## src/rtl/mem_burst_sequencer.sv

```systemverilog
// mem_burst_sequencer: multi-word load/store sequencer between the register
// files and the single-port data memory. Beat 0 is issued combinationally in
// the request cycle; later beats run in XFER with the PC held via stall.
// Optional build macro MEM_WAIT_EN adds a mem_ready handshake that stretches
// any beat (including the final one) until the memory accepts it.
`timescale 1ns/1ps

module mem_burst_sequencer #(
  parameter int unsigned DW        = 32,
  parameter int unsigned AW        = 7,
  parameter int unsigned RW        = 5,
  parameter int unsigned MAX_BEATS = 4,
  localparam int unsigned CW       = $clog2(MAX_BEATS + 1)
) (
  input  logic          clk,
  input  logic          rst_n,
  input  logic          req_load,
  input  logic          req_store,
  input  logic [CW-1:0] nwords,
  input  logic [AW-1:0] base_addr,
  input  logic [RW-1:0] reg_base,
  input  logic [DW-1:0] rd_data,
  input  logic [DW-1:0] mem_rdata,
`ifdef MEM_WAIT_EN
  input  logic          mem_ready,
`endif
  output logic [AW-1:0] mem_addr,
  output logic          mem_en,
  output logic          mem_we,
  output logic          mem_re,
  output logic [DW-1:0] mem_wdata,
  output logic [RW-1:0] reg_idx,
  output logic          reg_we,
  output logic [DW-1:0] reg_wdata,
  output logic          stall,
  output logic          busy,
  output logic          done,
  output logic          err
);

  typedef enum logic [0:0] {
    StIdle,
    StXfer
  } state_e;

  localparam logic [CW-1:0] MaxBeats = CW'(MAX_BEATS);

  state_e        state_q, state_d;
  logic [CW-1:0] beat_q, beat_d;
  logic          done_q, done_d;
  logic          err_q, err_d;

  logic          ready;
  logic          req;
  logic          is_load;
  logic          is_store;
  logic [CW-1:0] n_eff;
  logic [CW:0]   beat_inc;
  logic          last_beat;
  logic          access;
  logic          stall_c;

`ifdef MEM_WAIT_EN
  assign ready = mem_ready;
`else
  assign ready = 1'b1;
`endif

  // Simultaneous requests resolve to a load; the conflict is flagged via err.
  assign req      = req_load | req_store;
  assign is_load  = req_load;
  assign is_store = req_store & ~req_load;

  assign n_eff     = (nwords > MaxBeats) ? MaxBeats : nwords;
  assign beat_inc  = {1'b0, beat_q} + {{CW{1'b0}}, 1'b1};
  // Compare with >= so a stray short nwords mid-burst still terminates.
  assign last_beat = (beat_inc >= {1'b0, n_eff});

  // Next-state logic: beat sequencing, abort on dropped request, done/err.
  always_comb begin
    state_d = state_q;
    beat_d  = beat_q;
    done_d  = 1'b0;
    err_d   = err_q | (req_load & req_store);
    access  = 1'b0;
    stall_c = 1'b0;
    case (state_q)
      StIdle: begin
        if (req) begin
          if (n_eff == '0) begin
            done_d = 1'b1;
          end else begin
            access = 1'b1;
            if (!ready) begin
              stall_c = 1'b1;
            end else if (last_beat) begin
              done_d = 1'b1;
            end else begin
              stall_c = 1'b1;
              state_d = StXfer;
              beat_d  = beat_inc[CW-1:0];
            end
          end
        end
      end
      StXfer: begin
        if (!req) begin
          state_d = StIdle;
          beat_d  = '0;
        end else begin
          access = 1'b1;
          if (!ready) begin
            stall_c = 1'b1;
          end else if (last_beat) begin
            state_d = StIdle;
            beat_d  = '0;
            done_d  = 1'b1;
          end else begin
            stall_c = 1'b1;
            beat_d  = beat_inc[CW-1:0];
          end
        end
      end
      default: begin
        state_d = StIdle;
        beat_d  = '0;
      end
    endcase
  end

  // State, beat counter and registered status flags.
  always_ff @(posedge clk or negedge rst_n) begin
    if (!rst_n) begin
      state_q <= StIdle;
      beat_q  <= '0;
      done_q  <= 1'b0;
      err_q   <= 1'b0;
    end else begin
      state_q <= state_d;
      beat_q  <= beat_d;
      done_q  <= done_d;
      err_q   <= err_d;
    end
  end

  // Output decode; everything is forced low while reset is asserted.
  always_comb begin
    mem_addr  = '0;
    mem_en    = 1'b0;
    mem_we    = 1'b0;
    mem_re    = 1'b0;
    mem_wdata = '0;
    reg_idx   = '0;
    reg_we    = 1'b0;
    reg_wdata = '0;
    stall     = 1'b0;
    busy      = 1'b0;
    done      = 1'b0;
    err       = 1'b0;
    if (rst_n) begin
      mem_wdata = rd_data;
      reg_wdata = mem_rdata;
      stall     = stall_c;
      busy      = (state_q == StXfer);
      done      = done_q;
      err       = err_q;
      if (access) begin
        mem_en   = 1'b1;
        mem_re   = is_load;
        mem_we   = is_store;
        reg_we   = is_load & ready;
        // Address and register index wrap naturally at their widths.
        mem_addr = base_addr + AW'(beat_q);
        reg_idx  = reg_base + RW'(beat_q);
      end
    end
  end

endmodule
```

## config.mk

```make
export PLATFORM = ihp-sg13g2
export DESIGN_NAME = mem_burst_sequencer
export DESIGN_NICKNAME = d
export VERILOG_FILES = /design/src/rtl/mem_burst_sequencer.sv
export SDC_FILE = /design/constraint.sdc
export NUM_CORES = 1
export LEC_CHECK = 0
export BUFFER_PORTS_ARGS = -buffer_cell sg13g2_buf_2
export CAP_MARGIN = 40
export CORE_MARGIN = 20
export CORE_UTILIZATION = 33
export DETAILED_ROUTE_END_ITERATION = 12
export GPL_TIMING_DRIVEN = 0
export HOLD_SLACK_MARGIN = 0.1
export PLACE_DENSITY = 0.88
export SLEW_MARGIN = 20
export SYNTH_ARGS = -nofsm -noshare
export SYNTH_HDL_FRONTEND = slang
export SYNTH_SLANG_ARGS = --single-unit
```

## constraint.sdc

```tcl
create_clock -name clk -period 1.28 [get_ports clk]
set_input_delay 0.256 -clock clk [delete_from_list [all_inputs] [get_ports clk]]
set_output_delay 0.256 -clock clk [all_outputs]
set_load 0.01 [all_outputs]
```

* After elaboration in Yosys (flattened, before gate mapping)
Index checks and enable logic that the tools add are counted.
Storage, ports and cells: register bits after elaboration 6, bits of input ports 83, output and inout port bits 84, word-level logic and storage cells 57
Cells by class: $add $sub $neg 3, magnitude comparators 2, equal/unequal tests 3, muxes and demuxes 37, bitwise gates (word level) 6, reductions and logical operators 2
Operators by type and width (count):
- $mux W32 | 2
- $mux W1 | 21
- $mux W3 | 6
- $mux W7 | 2
- $mux W5 | 2
- $add A7 B3 Y7 | 1
- $ne A2 B2 Y1 const B | 3
- $pmux W1 S2 | 3
- $pmux W3 S2 | 1
- $add A5 B3 Y5 | 1
- $add A3 B1 Y4 const B | 1
- $ge A4 B3 Y1 | 1
- $gt A3 B3 Y1 const B | 1
- $logic_not A3 Y1 | 1
- $reduce_and A3 Y1 | 1
- $and A1 B1 Y1 | 2
- $not A1 Y1 | 2
- $or A1 B1 Y1 | 2

* Logic depth before layout (Yosys ltp)
Gate-level depths: netlist of the first run.
depth after elaboration 8, depth in mapped cells 5, gate-level depth less buffers 5

* Worst setup path before layout of the first run
No wires, ideal clock.
kind in2out, start point input nwords[1], end point output mem_addr[5], arrival 0.927 ns, data required time 1.024 ns, path slack 0.097 ns, stages on the path 5, path buffers 1, path through nor4_1 -> nand3b_1 -> buf_1 -> nor2_1 -> mux2_1
On the way: cells in the longest elaborated chain, start to end 8
Ends and longest elaborated chain:
- start, declared | line 19 | input logic [CW-1:0] nwords,
- $gt A3 B3 Y1 | line 74 | assign n_eff = (nwords > MaxBeats) ? MaxBeats : nwords;
- $mux W3 (*) | line 74
- $logic_not A3 Y1 (*) | line 90 | if (n_eff == '0) begin
- $mux W1 (*) | line 90
- $mux W1 (*) | line 89 | if (req) begin
- $pmux W1 S2 (*) | line 87 | case (state_q)
- $mux W7 (*) | line 167 | if (access) begin
- $mux W7 (*) | line 160 | if (rst_n) begin
- end, declared | line 27 | output logic [AW-1:0] mem_addr,
Every way passes the cells marked *; elsewhere a longest branch is shown, timed or not.

* Worst setup path after layout of the first run
start point register beat_q[2], end point output mem_addr[6]
On the way: cells in the longest elaborated chain, start to end 3
Ends and longest elaborated chain:
- start, declared | line 49 | logic [CW-1:0] beat_q, beat_d;
- start signal, assigned | line 140 | beat_q <= beat_d;
- $add A7 B3 Y7 | line 173 | mem_addr = base_addr + AW'(beat_q);
- $mux W7 | line 167
- $mux W7 | line 160
No other way between the ends.

==> impl_metrics.env, run 1 <==
export IMPL_n_tap_cell=0
export IMPL_grt_max_degree=9
export IMPL_worst_slack_ns=-0.1065
export IMPL_viasPerCell=4.558
export IMPL_stdcell_area_um2=3783
export IMPL_synth_cells=166
export IMPL_ys_ff_latch=6
export IMPL_ys_top_cells_by_area="and2_1 35%, dfrbpq_1 16%, xnor2_1 6.4%, nor2_1 5.6%, buf_1 4.4%"
export IMPL_ys_warn_count=1
export IMPL_areaGrowthSynthToFinish_pct=108.3
export IMPL_critical_path_class="reg -> out"
export IMPL_grt_pass1_vias=1604
export IMPL_ys_types=24
export IMPL_status="complete, but fails checks"
export IMPL_core_um2=5030
export IMPL_synth_nets=249
export IMPL_required_ns=1.02
export IMPL_cts_buffers=3
export IMPL_drt_initial_drc_count=56
export IMPL_cts_hold_fix_buffers=0
export IMPL_critical_path_max_stage_delay_ns=0.19
export IMPL_track_usage_pct=8.580
export IMPL_gp_congestion=0.6566
export IMPL_drive_gt1_share_pct=54.40
export IMPL_maxSlewHeadroom_pct=93.53
export IMPL_post_route_min_period_ns=1.386
export IMPL_cts_sinks=6
export IMPL_wl_metal4_um=254
export IMPL_dieArea_um2=13040
export IMPL_ys_seq_area_share_pct=16.18
export IMPL_die_w_um=114.2
export IMPL_ant_nets=0
export IMPL_nets=449
export IMPL_metal2_length_mm=4.842
export IMPL_die_y_um=114.2
export IMPL_crit_buf_inv=4
export IMPL_cpMostUsedCell="buf_2"
export IMPL_powerDensity_nw_per_um2=340.0
export IMPL_port_buffer_count=166
export IMPL_yosysTopAreaCellShare_pct=35.47
export IMPL_htree_levels=1
export IMPL_tightest_slew_ns=0.1622
export IMPL_wl_mm=8.862
export IMPL_placed_area_um2=3395
export IMPL_setup_viol=7
export IMPL_syn_area_per_cell_um2=10.94
export IMPL_post_route_period_util_pct=108.3
export IMPL_clock_tree_root_cell="buf_4"
export IMPL_arrival_ns=1.13
export IMPL_metal3WireLength_mm=3.765
export IMPL_syn_area_um2=1816
export IMPL_slew_viol_final=0
export IMPL_yosys_area_top_type="and2_1"
export IMPL_irDropWorstVdd_v=0.003000
export IMPL_clk_latency_ns=0.15
export IMPL_tritoncts="done"
export IMPL_rows=18
export IMPL_drc=0
export IMPL_vias=1659
export IMPL_cts_clk_slew_worst_paths_ns=0.03
export IMPL_start_util_pct=36.11
export IMPL_fin_tns_setup_ns=-0.3891
export IMPL_antenna_found_initial=0
export IMPL_skew_ns=0.0007728
export IMPL_p_leak_uw=0.1141
export IMPL_drv_fanout=0
export IMPL_hold_class="reg -> reg"
export IMPL_slowest_stage="dfrbpq_2"
export IMPL_maxCapViolCount=0
export IMPL_drtPass1Iterations=4
export IMPL_ioPinCount=167
export IMPL_hpwl_mm=7.546
export IMPL_failed_checks="setup timing"
export IMPL_clockBufferDepth=2
export IMPL_startpoint_type="register"
export IMPL_critPathCaptureType="output pin"
export IMPL_rsz0062_at_grt="yes"
export IMPL_path_cells="buf_8 -> buf_16 -> o21ai_1 -> buf_2 -> nor4_2 -> mux2_1 -> buf_2"
export IMPL_grt_overflow=0
export IMPL_antennaDiodeCount=0
export IMPL_wl_per_cell_um=24.35
export IMPL_grt_pass1_wl_mm=11.83
export IMPL_max_freq_mhz=721.3
export IMPL_finalHoldViolCount=0
export IMPL_critical_path_max_fanout=8
export IMPL_path_delay_family="buffers and inverters"
registers in the layout (all words and copies together) (netlist names):
register	count
state_q	1
beat_q	3
err_q	1
done_q	1
per-stage QoR:
| stage | utilization [%] | instances | hold slack, ns | power, µW | setup slack [ns] |
|---|---|---|---|---|---|
| global placement | 66.05 | 332 | 0.2765 | 1017 | -0.1767 |
| detailed placement | 67.50 | 342 | 0.2847 | 1043 | -0.2662 |
| CTS | 72.37 | 360 | 0.2798 | 1228 | -0.06236 |
| floorplan | - | 166 | 0.2628 | 747.2 | 0.09703 |
| global route | 75.22 | 364 | 0.2906 | 1371 | -0.1711 |
| finish | 75.22 | 364 | 0.2776 | 1286 | -0.1065 |
worst reg2reg max path, stage by stage (launching register included):
cell and delay (ns):
dfrbpq_2 0.19, buf_8 0.07, buf_4 0.08, o21ai_1 0.16
nand3_1 0.15, buf_1 0.09, buf_1 0.08, mux2_1 0.13
power by group:
group / switching, µW / total (µW) / internal [µW]
clock: 41.1 / 126 / 85.2
combinational: 357 / 808 / 451
sequential: 26.1 / 351 / 325
cell families (layout without fill, tap and decap cells):
family / count (synthesis) / after routing / synth area share [%]
buffers and inverters: 23 / 221 / 10.19
XOR/XNOR: 10 / 10 / 7.992
multiplexers: 3 / 3 / 2.997
AO/OA/AOI/OAI: 21 / 21 / 11.88
flip-flops: 6 / 6 / 16.18
AND/OR/NAND/NOR: 103 / 103 / 50.75
final timing paths:
path / start / to / slack [ns] / cells after the start
max in group asynchronous: rst_n / state_q / 0.95 / 1
setup reg to reg: beat_q[1] / beat_q[0] / 0.20 / 7
hold reg to reg: state_q / beat_q[2] / 0.28 / 1
setup / recovery: beat_q[2] / mem_addr[6] / -0.11 / 7
hold / removal: state_q / beat_q[2] / 0.28 / 1
min in group asynchronous: rst_n / beat_q[0] / 0.31 / 1
area by class of cell:
| class | count | area, µm² |
|---|---|---|
| timing repair buffer | 196 | 1885 |
| sequential | 6 | 301.2 |
| clock buffer | 3 | 43.55 |
| fill | 250 | 1246 |
| inverter | 11 | 61.69 |
| buffer | 11 | 121.6 |
| multi-input combinational | 137 | 1370 |
timing repair:
action,4_1_cts,5_1_grt
gates cloned,0,0
pin swaps,11,5
setup buffers,16,4
setup endpoints to repair,42,37
resized for setup,26,15
layer usage:
metal | share of wire (%) | global-route usage [%] | up-vias
Metal5 | 0 | 0 | -
Metal4 | 2.9 | 0 | 0
Metal3 | 42 | 12.95 | 38
Metal2 | 55 | 22.57 | 694
Metal1 | - | - | 927
cells in the mapped netlist:
cell and instances:
a221oi_1 2, nor4_1 3, a22oi_1 2, mux2_1 3
xor2_1 2, nand2b_1 2, or2_1 2, dfrbpq_1 6
nand2_1 2, a21oi_1 7, buf_16 1, and2_1 71
o21ai_1 7, a21o_1 3, nand3_1 2, or3_2 1
nor3_1 2, xnor2_1 8, buf_1 11, nand3b_1 1
nor2_1 14, nor2b_1 2, inv_1 11, nand4_1 1
cell usage in the layout, fill, tap and decap left out, types with 2 or more instances in the layout:
cell      count
buf_1        22
nand3_1       2
buf_8         8
mux2_1        3
a221oi_1      2
nor4_2        2
a21o_1        3
buf_4         6
dfrbpq_1      2
o21ai_1       7
a21oi_1       7
dfrbpq_2      4
buf_2       173
nand2b_1      2
xor2_1        2
and2_1       71
nor2_1       13
nor2b_1       2
or2_1         2
a22oi_1       2
xnor2_1       8
nand2_1       2
inv_1        10
No activity file was read; power rests on OpenSTA's default activity.
==> run 2: changes to the inputs <==
Settings changed: CELL_PAD_IN_SITES_DETAIL_PLACEMENT set to 1, CELL_PAD_IN_SITES_GLOBAL_PLACEMENT set to 2, CORE_UTILIZATION 33 to 14, PLACE_DENSITY 0.88 to 0.87.
==> impl_metrics.env, run 2 (same netlist as run 1, synthesis figures left out) <==
export IMPL_n_tap_cell=0
export IMPL_clockBufferDepth=2
export IMPL_fillers=1017
export IMPL_top_register="beat_q"
export IMPL_max_freq_mhz=714.9
export IMPL_power_switching_uw=464.9
export IMPL_powerDensity_nw_per_um2=353.2
export IMPL_tritoncts="done"
export IMPL_reg2regPathDepth=8
export IMPL_grt_pass1_wl_mm=14.13
export IMPL_largest_reg_flops=3
export IMPL_slew_viol_final=0
export IMPL_final_common_cell="buf_2"
export IMPL_ioPinCount=167
export IMPL_vias=1704
export IMPL_cts_hold_fix_buffers=0
export IMPL_viasPerCell=4.581
export IMPL_gp_congestion=0.6180
export IMPL_die_y_um=153.9
export IMPL_htree_levels=1
export IMPL_core_um2=12420
export IMPL_hpwl_mm=8.921
export IMPL_most_common_layout_cells="173 x buf_2, 70 x and2_1, 27 x buf_1"
export IMPL_arrival_ns=1.14
export IMPL_drv_fanout=0
export IMPL_grt_overflow=0
export IMPL_drive_gt1_share_pct=54.84
export IMPL_cts_clk_slew_worst_paths_ns=0.03
export IMPL_r2r_start="beat_q[1]"
export IMPL_comb_power_share_pct=64.5
export IMPL_drtPass1Iterations=4
export IMPL_setup_viol=9
export IMPL_status="complete, but fails checks"
export IMPL_die_w_um=153.9
export IMPL_clock_tree_root_cell="buf_4"
export IMPL_wl_mm=10.35
export IMPL_dieArea_um2=23690
export IMPL_irDropWorstVdd_v=0.001975
export IMPL_grt_max_degree=9
export IMPL_port_buffer_count=166
export IMPL_clkPwrFrac_pct=9.2
export IMPL_hold_class="in -> async"
export IMPL_critPathCaptureType="output pin"
export IMPL_rows=29
export IMPL_cts_buffers=3
export IMPL_drc=0
export IMPL_maxCapViolCount=0
export IMPL_critical_path_class="reg -> out"
export IMPL_regToRegSetupSlack_ns=0.15
export IMPL_regArea_um2=301.2
export IMPL_worst_slack_ns=-0.1188
export IMPL_skew_ns=0.001077
export IMPL_finalHoldViolCount=0
export IMPL_wl_per_cell_um=27.82
export IMPL_critical_path_max_fanout=7
export IMPL_grt_pass1_vias=1796
export IMPL_failed_checks="setup timing"
export IMPL_track_usage_pct=5.399
export IMPL_maxSlewHeadroom_pct=93.95
export IMPL_post_place_ws_ns=-0.3807
export IMPL_clk_latency_ns=0.16
export IMPL_post_route_min_period_ns=1.399
export IMPL_p_sw_share_pct=33.59
export IMPL_drt_initial_drc_count=43
export IMPL_r2r_end="beat_q[0]"
export IMPL_multi_input_area_um2=1381
export IMPL_cts_sinks=6
export IMPL_required_ns=1.02
export IMPL_post_route_period_util_pct=109.3
export IMPL_power_internal_uw=918.8
export IMPL_antenna_found_initial=0
export IMPL_tightest_slew_ns=0.1517
export IMPL_antennaDiodeCount=0
export IMPL_fin_tns_setup_ns=-0.7532
export IMPL_areaGrowthSynthToFinish_pct=115.8
export IMPL_rsz0062_at_grt="yes"
export IMPL_nets=457
export IMPL_p_seq_share_pct=26.3
export IMPL_ant_nets=0
export IMPL_start_util_pct=14.63
export IMPL_p_leak_uw=0.5212
export IMPL_startpoint_type="register"
[run 2: how the worst max path moves through the flow]
stage,startpoint,end,cells past startpoint
3_3_place_gp,rst_n,mem_addr[6],7
3_5_place_dp,rst_n,mem_wdata[22],8
2_1_floorplan,nwords[1],mem_addr[5],5
4_1_cts,beat_q[1],mem_addr[4],8
6_report,beat_q[0],mem_addr[4],7
5_1_grt,beat_q[1],mem_addr[3],8
[run 2: per-layer routing]
metal	up-vias	wire (µm)	GRT usage (%)
Metal1	941	-	-
Metal2	759	6148	14.71
Metal3	4	4156	7.747
Metal4	0	43	0
Metal5	-	0	0
[run 2: repair_timing]
| item | CTS | global route |
|---|---|---|
| setup buffers | 16 | 12 |
| endpoints found under the setup margin | 71 | 37 |
| pin swaps | 14 | 18 |
| resized for setup | 32 | 23 |
| cloned | 0 | 0 |
[run 2: layout make-up]
class | instances | share of cell area (%)
inverters | 11 | 1.574
multi-input cells | 137 | 35.23
clock buffers | 3 | 1.111
repair buffers | 204 | 50.56
plain buffers | 11 | 3.843
flip-flops and latches | 6 | 7.685
[run 2: stage by stage]
step                      instances  total power [µW]  util [%]  hold WS [ns]  area [µm²]
after floorplan                 166             747.2         -        0.2628        1816
after global placement          332              1042     26.75        0.2843        3322
after detailed placement        342              1071     27.34        0.2897        3395
after CTS                       360              1289     29.76        0.2945        3696
after global routing            372              1468     31.56        0.2657        3919
final                           372              1384     31.56        0.2675        3919
[run 2: power by group through the flow]
stage	combinational [µW]	clock, µW	sequential (µW)
floorplan	399	0	349
global placement	683	0	359
detailed placement	709	0	362
CTS	796	128	364
global route	963	137	368
finish	893	127	364
[run 2: worst max-delay path, stage by stage, from the launching register on]
cell	delay, ns
dfrbpq_2	0.23
and2_2	0.14
a221oi_1	0.07
buf_2	0.12
buf_1	0.07
or3_2	0.17
a21oi_1	0.08
buf_2	0.09
==> run 3: changes to the inputs <==
Settings changed: CORE_UTILIZATION 14 to 15, PLACE_DENSITY 0.87 to 0.92, SKIP_LAST_GASP set to 1.
Clock period 1.28 ns to 1.8 ns, I/O delays scaled along.
==> impl_metrics.env, run 3 (same netlist as run 1, synthesis figures left out) <==
export IMPL_rsz0062_at_grt="no"
export IMPL_grt_pass1_wl_mm=13.40
export IMPL_arrival_ns=1.33
export IMPL_port_buffer_count=166
export IMPL_post_route_period_util_pct=94.13
export IMPL_p_leak_uw=0.4928
export IMPL_power_switching_uw=289.5
export IMPL_startpoint_type="register"
export IMPL_maxSlewHeadroom_pct=90.09
export IMPL_start_util_pct=15.68
export IMPL_irDropWorstVdd_v=0.002783
export IMPL_critPathCaptureType="output pin"
export IMPL_setup_viol=0
export IMPL_clk_latency_ns=0.16
export IMPL_maxCapViolCount=0
export IMPL_ant_nets=0
export IMPL_most_common_layout_cells="171 x buf_2, 71 x and2_1, 18 x buf_1"
export IMPL_skew_ns=0.001874
export IMPL_die_y_um=150.0
export IMPL_grt_overflow=0
export IMPL_worst_slack_ns=0.1057
export IMPL_post_place_ws_ns=-0.04891
export IMPL_htree_levels=1
export IMPL_wl_mm=9.625
export IMPL_largest_reg_flops=3
export IMPL_status="complete, no violations"
export IMPL_p_sw_share_pct=33.93
export IMPL_p_seq_share_pct=29.9
export IMPL_hpwl_mm=8.868
export IMPL_startpoint="beat_q[1]"
export IMPL_slew_viol_final=0
export IMPL_final_common_cell="buf_2"
export IMPL_wl_per_cell_um=27.74
export IMPL_critical_path_max_fanout=8
export IMPL_clock_tree_root_cell="buf_4"
export IMPL_post_route_min_period_ns=1.694
export IMPL_antennaDiodeCount=0
export IMPL_drt_initial_drc_count=20
export IMPL_max_freq_mhz=590.2
export IMPL_top_register="beat_q"
export IMPL_required_ns=1.44
export IMPL_ioPinCount=167
export IMPL_grt_max_degree=9
export IMPL_vias=1587
export IMPL_gp_congestion=0.6100
export IMPL_r2r_end="beat_q[0]"
export IMPL_dieArea_um2=22510
export IMPL_fin_tns_setup_ns=0
export IMPL_track_usage_pct=5.475
export IMPL_areaGrowthSynthToFinish_pct=91.21
export IMPL_clkPwrFrac_pct=10.7
export IMPL_cts_clk_slew_worst_paths_ns=0.03
export IMPL_regToRegSetupSlack_ns=0.70
export IMPL_die_w_um=150.0
export IMPL_cts_sinks=6
export IMPL_cts_buffers=3
export IMPL_drtPass1Iterations=4
export IMPL_hold_class="reg -> reg"
export IMPL_antenna_found_initial=0
export IMPL_core_um2=11580
export IMPL_cts_hold_fix_buffers=0
export IMPL_drive_gt1_share_pct=51.01
export IMPL_tightest_slew_ns=0.2485
export IMPL_reg2regPathDepth=6
export IMPL_comb_power_share_pct=59.4
export IMPL_r2r_start="beat_q[1]"
export IMPL_fillers=951
export IMPL_nets=432
export IMPL_powerDensity_nw_per_um2=245.7
export IMPL_n_tap_cell=0
export IMPL_power_internal_uw=563.2
export IMPL_tritoncts="done"
export IMPL_viasPerCell=4.573
export IMPL_drc=0
export IMPL_critical_path_class="reg -> out"
export IMPL_clockBufferDepth=2
export IMPL_endpoint="mem_addr[6]"
export IMPL_grt_pass1_vias=1693
export IMPL_finalHoldViolCount=0
export IMPL_rows=28
export IMPL_drv_fanout=0
## run 3: cell count changes in the layout (fill, tap and decap cells not counted), sizes merged
cell  delta
buf     -25
## run 3: critical path: stages, from the launching register on
cell      delay, ns
dfrbpq_1       0.21
buf_16         0.09
buf_2          0.11
or2_1          0.11
a221oi_1       0.07
buf_2          0.12
nor4_1         0.18
mux2_1         0.20
buf_2          0.09
## run 3: repair_timing
action                                 in CTS  in global routing
pin swaps                                   0                  2
setup buffers                               0                  2
gates resized for setup                     1                  4
endpoints found under the hold margin       0                  0
setup endpoints to repair                   2                 30
## run 3: area by class of cell
| class | instances | area [µm²] | share of cell area (%) |
|---|---|---|---|
| Buffer | 12 | 127.0 | 3.657 |
| Multi-Input combinational cell | 137 | 1348 | 38.82 |
| Inverter | 11 | 59.88 | 1.724 |
| Timing Repair Buffer | 178 | 1600 | 46.08 |
| Sequential cell | 6 | 293.9 | 8.464 |
| Clock buffer | 3 | 43.55 | 1.254 |
## run 3: worst min path at each step
| stage | slack (ns) | cells past startpoint | startpoint | to |
|---|---|---|---|---|
| 2_1_floorplan | 0.26 | 1 | state_q | beat_q[2] |
| 3_3_place_gp | 0.28 | 1 | err_q | err_q |
| 3_5_place_dp | 0.28 | 1 | err_q | err_q |
| 4_1_cts | 0.29 | 1 | err_q | err_q |
| 5_1_grt | 0.30 | 1 | err_q | err_q |
| 6_report | 0.28 | 1 | err_q | err_q |
## run 3: power by group through the flow
stage / clock network (µW) / logic, µW / registers (µW)
detailed placement: 0 / 503 / 257
floorplan: 0 / 283 / 248
CTS: 92.6 / 505 / 255
global placement: 0 / 484 / 257
global route: 98.8 / 561 / 258
finish: 91.7 / 507 / 255
## run 3: routing by layer
metal   vias up  wire length, µm  share of wire (%)  track usage (%)
Metal1      891                -                  -                -
Metal2      693             5277                 55            13.50
Metal3        3             4344                 45            8.921
Metal4        0                3              0.031                0
Metal5        -                0                  0                0
## run 3: metrics by stage
stage	utilization [%]	instance area (µm²)	total power [µW]	hold WS, ns	std cells
5_1_grt	29.98	3473	917.9	0.3034	347
2_1_floorplan	-	1816	531.3	0.2628	166
3_5_place_dp	29.31	3395	759.6	0.2777	342
6_report	29.98	3473	853.2	0.2837	347
4_1_cts	29.70	3440	852.7	0.2870	345
3_3_place_gp	28.68	3322	740.1	0.2797	332
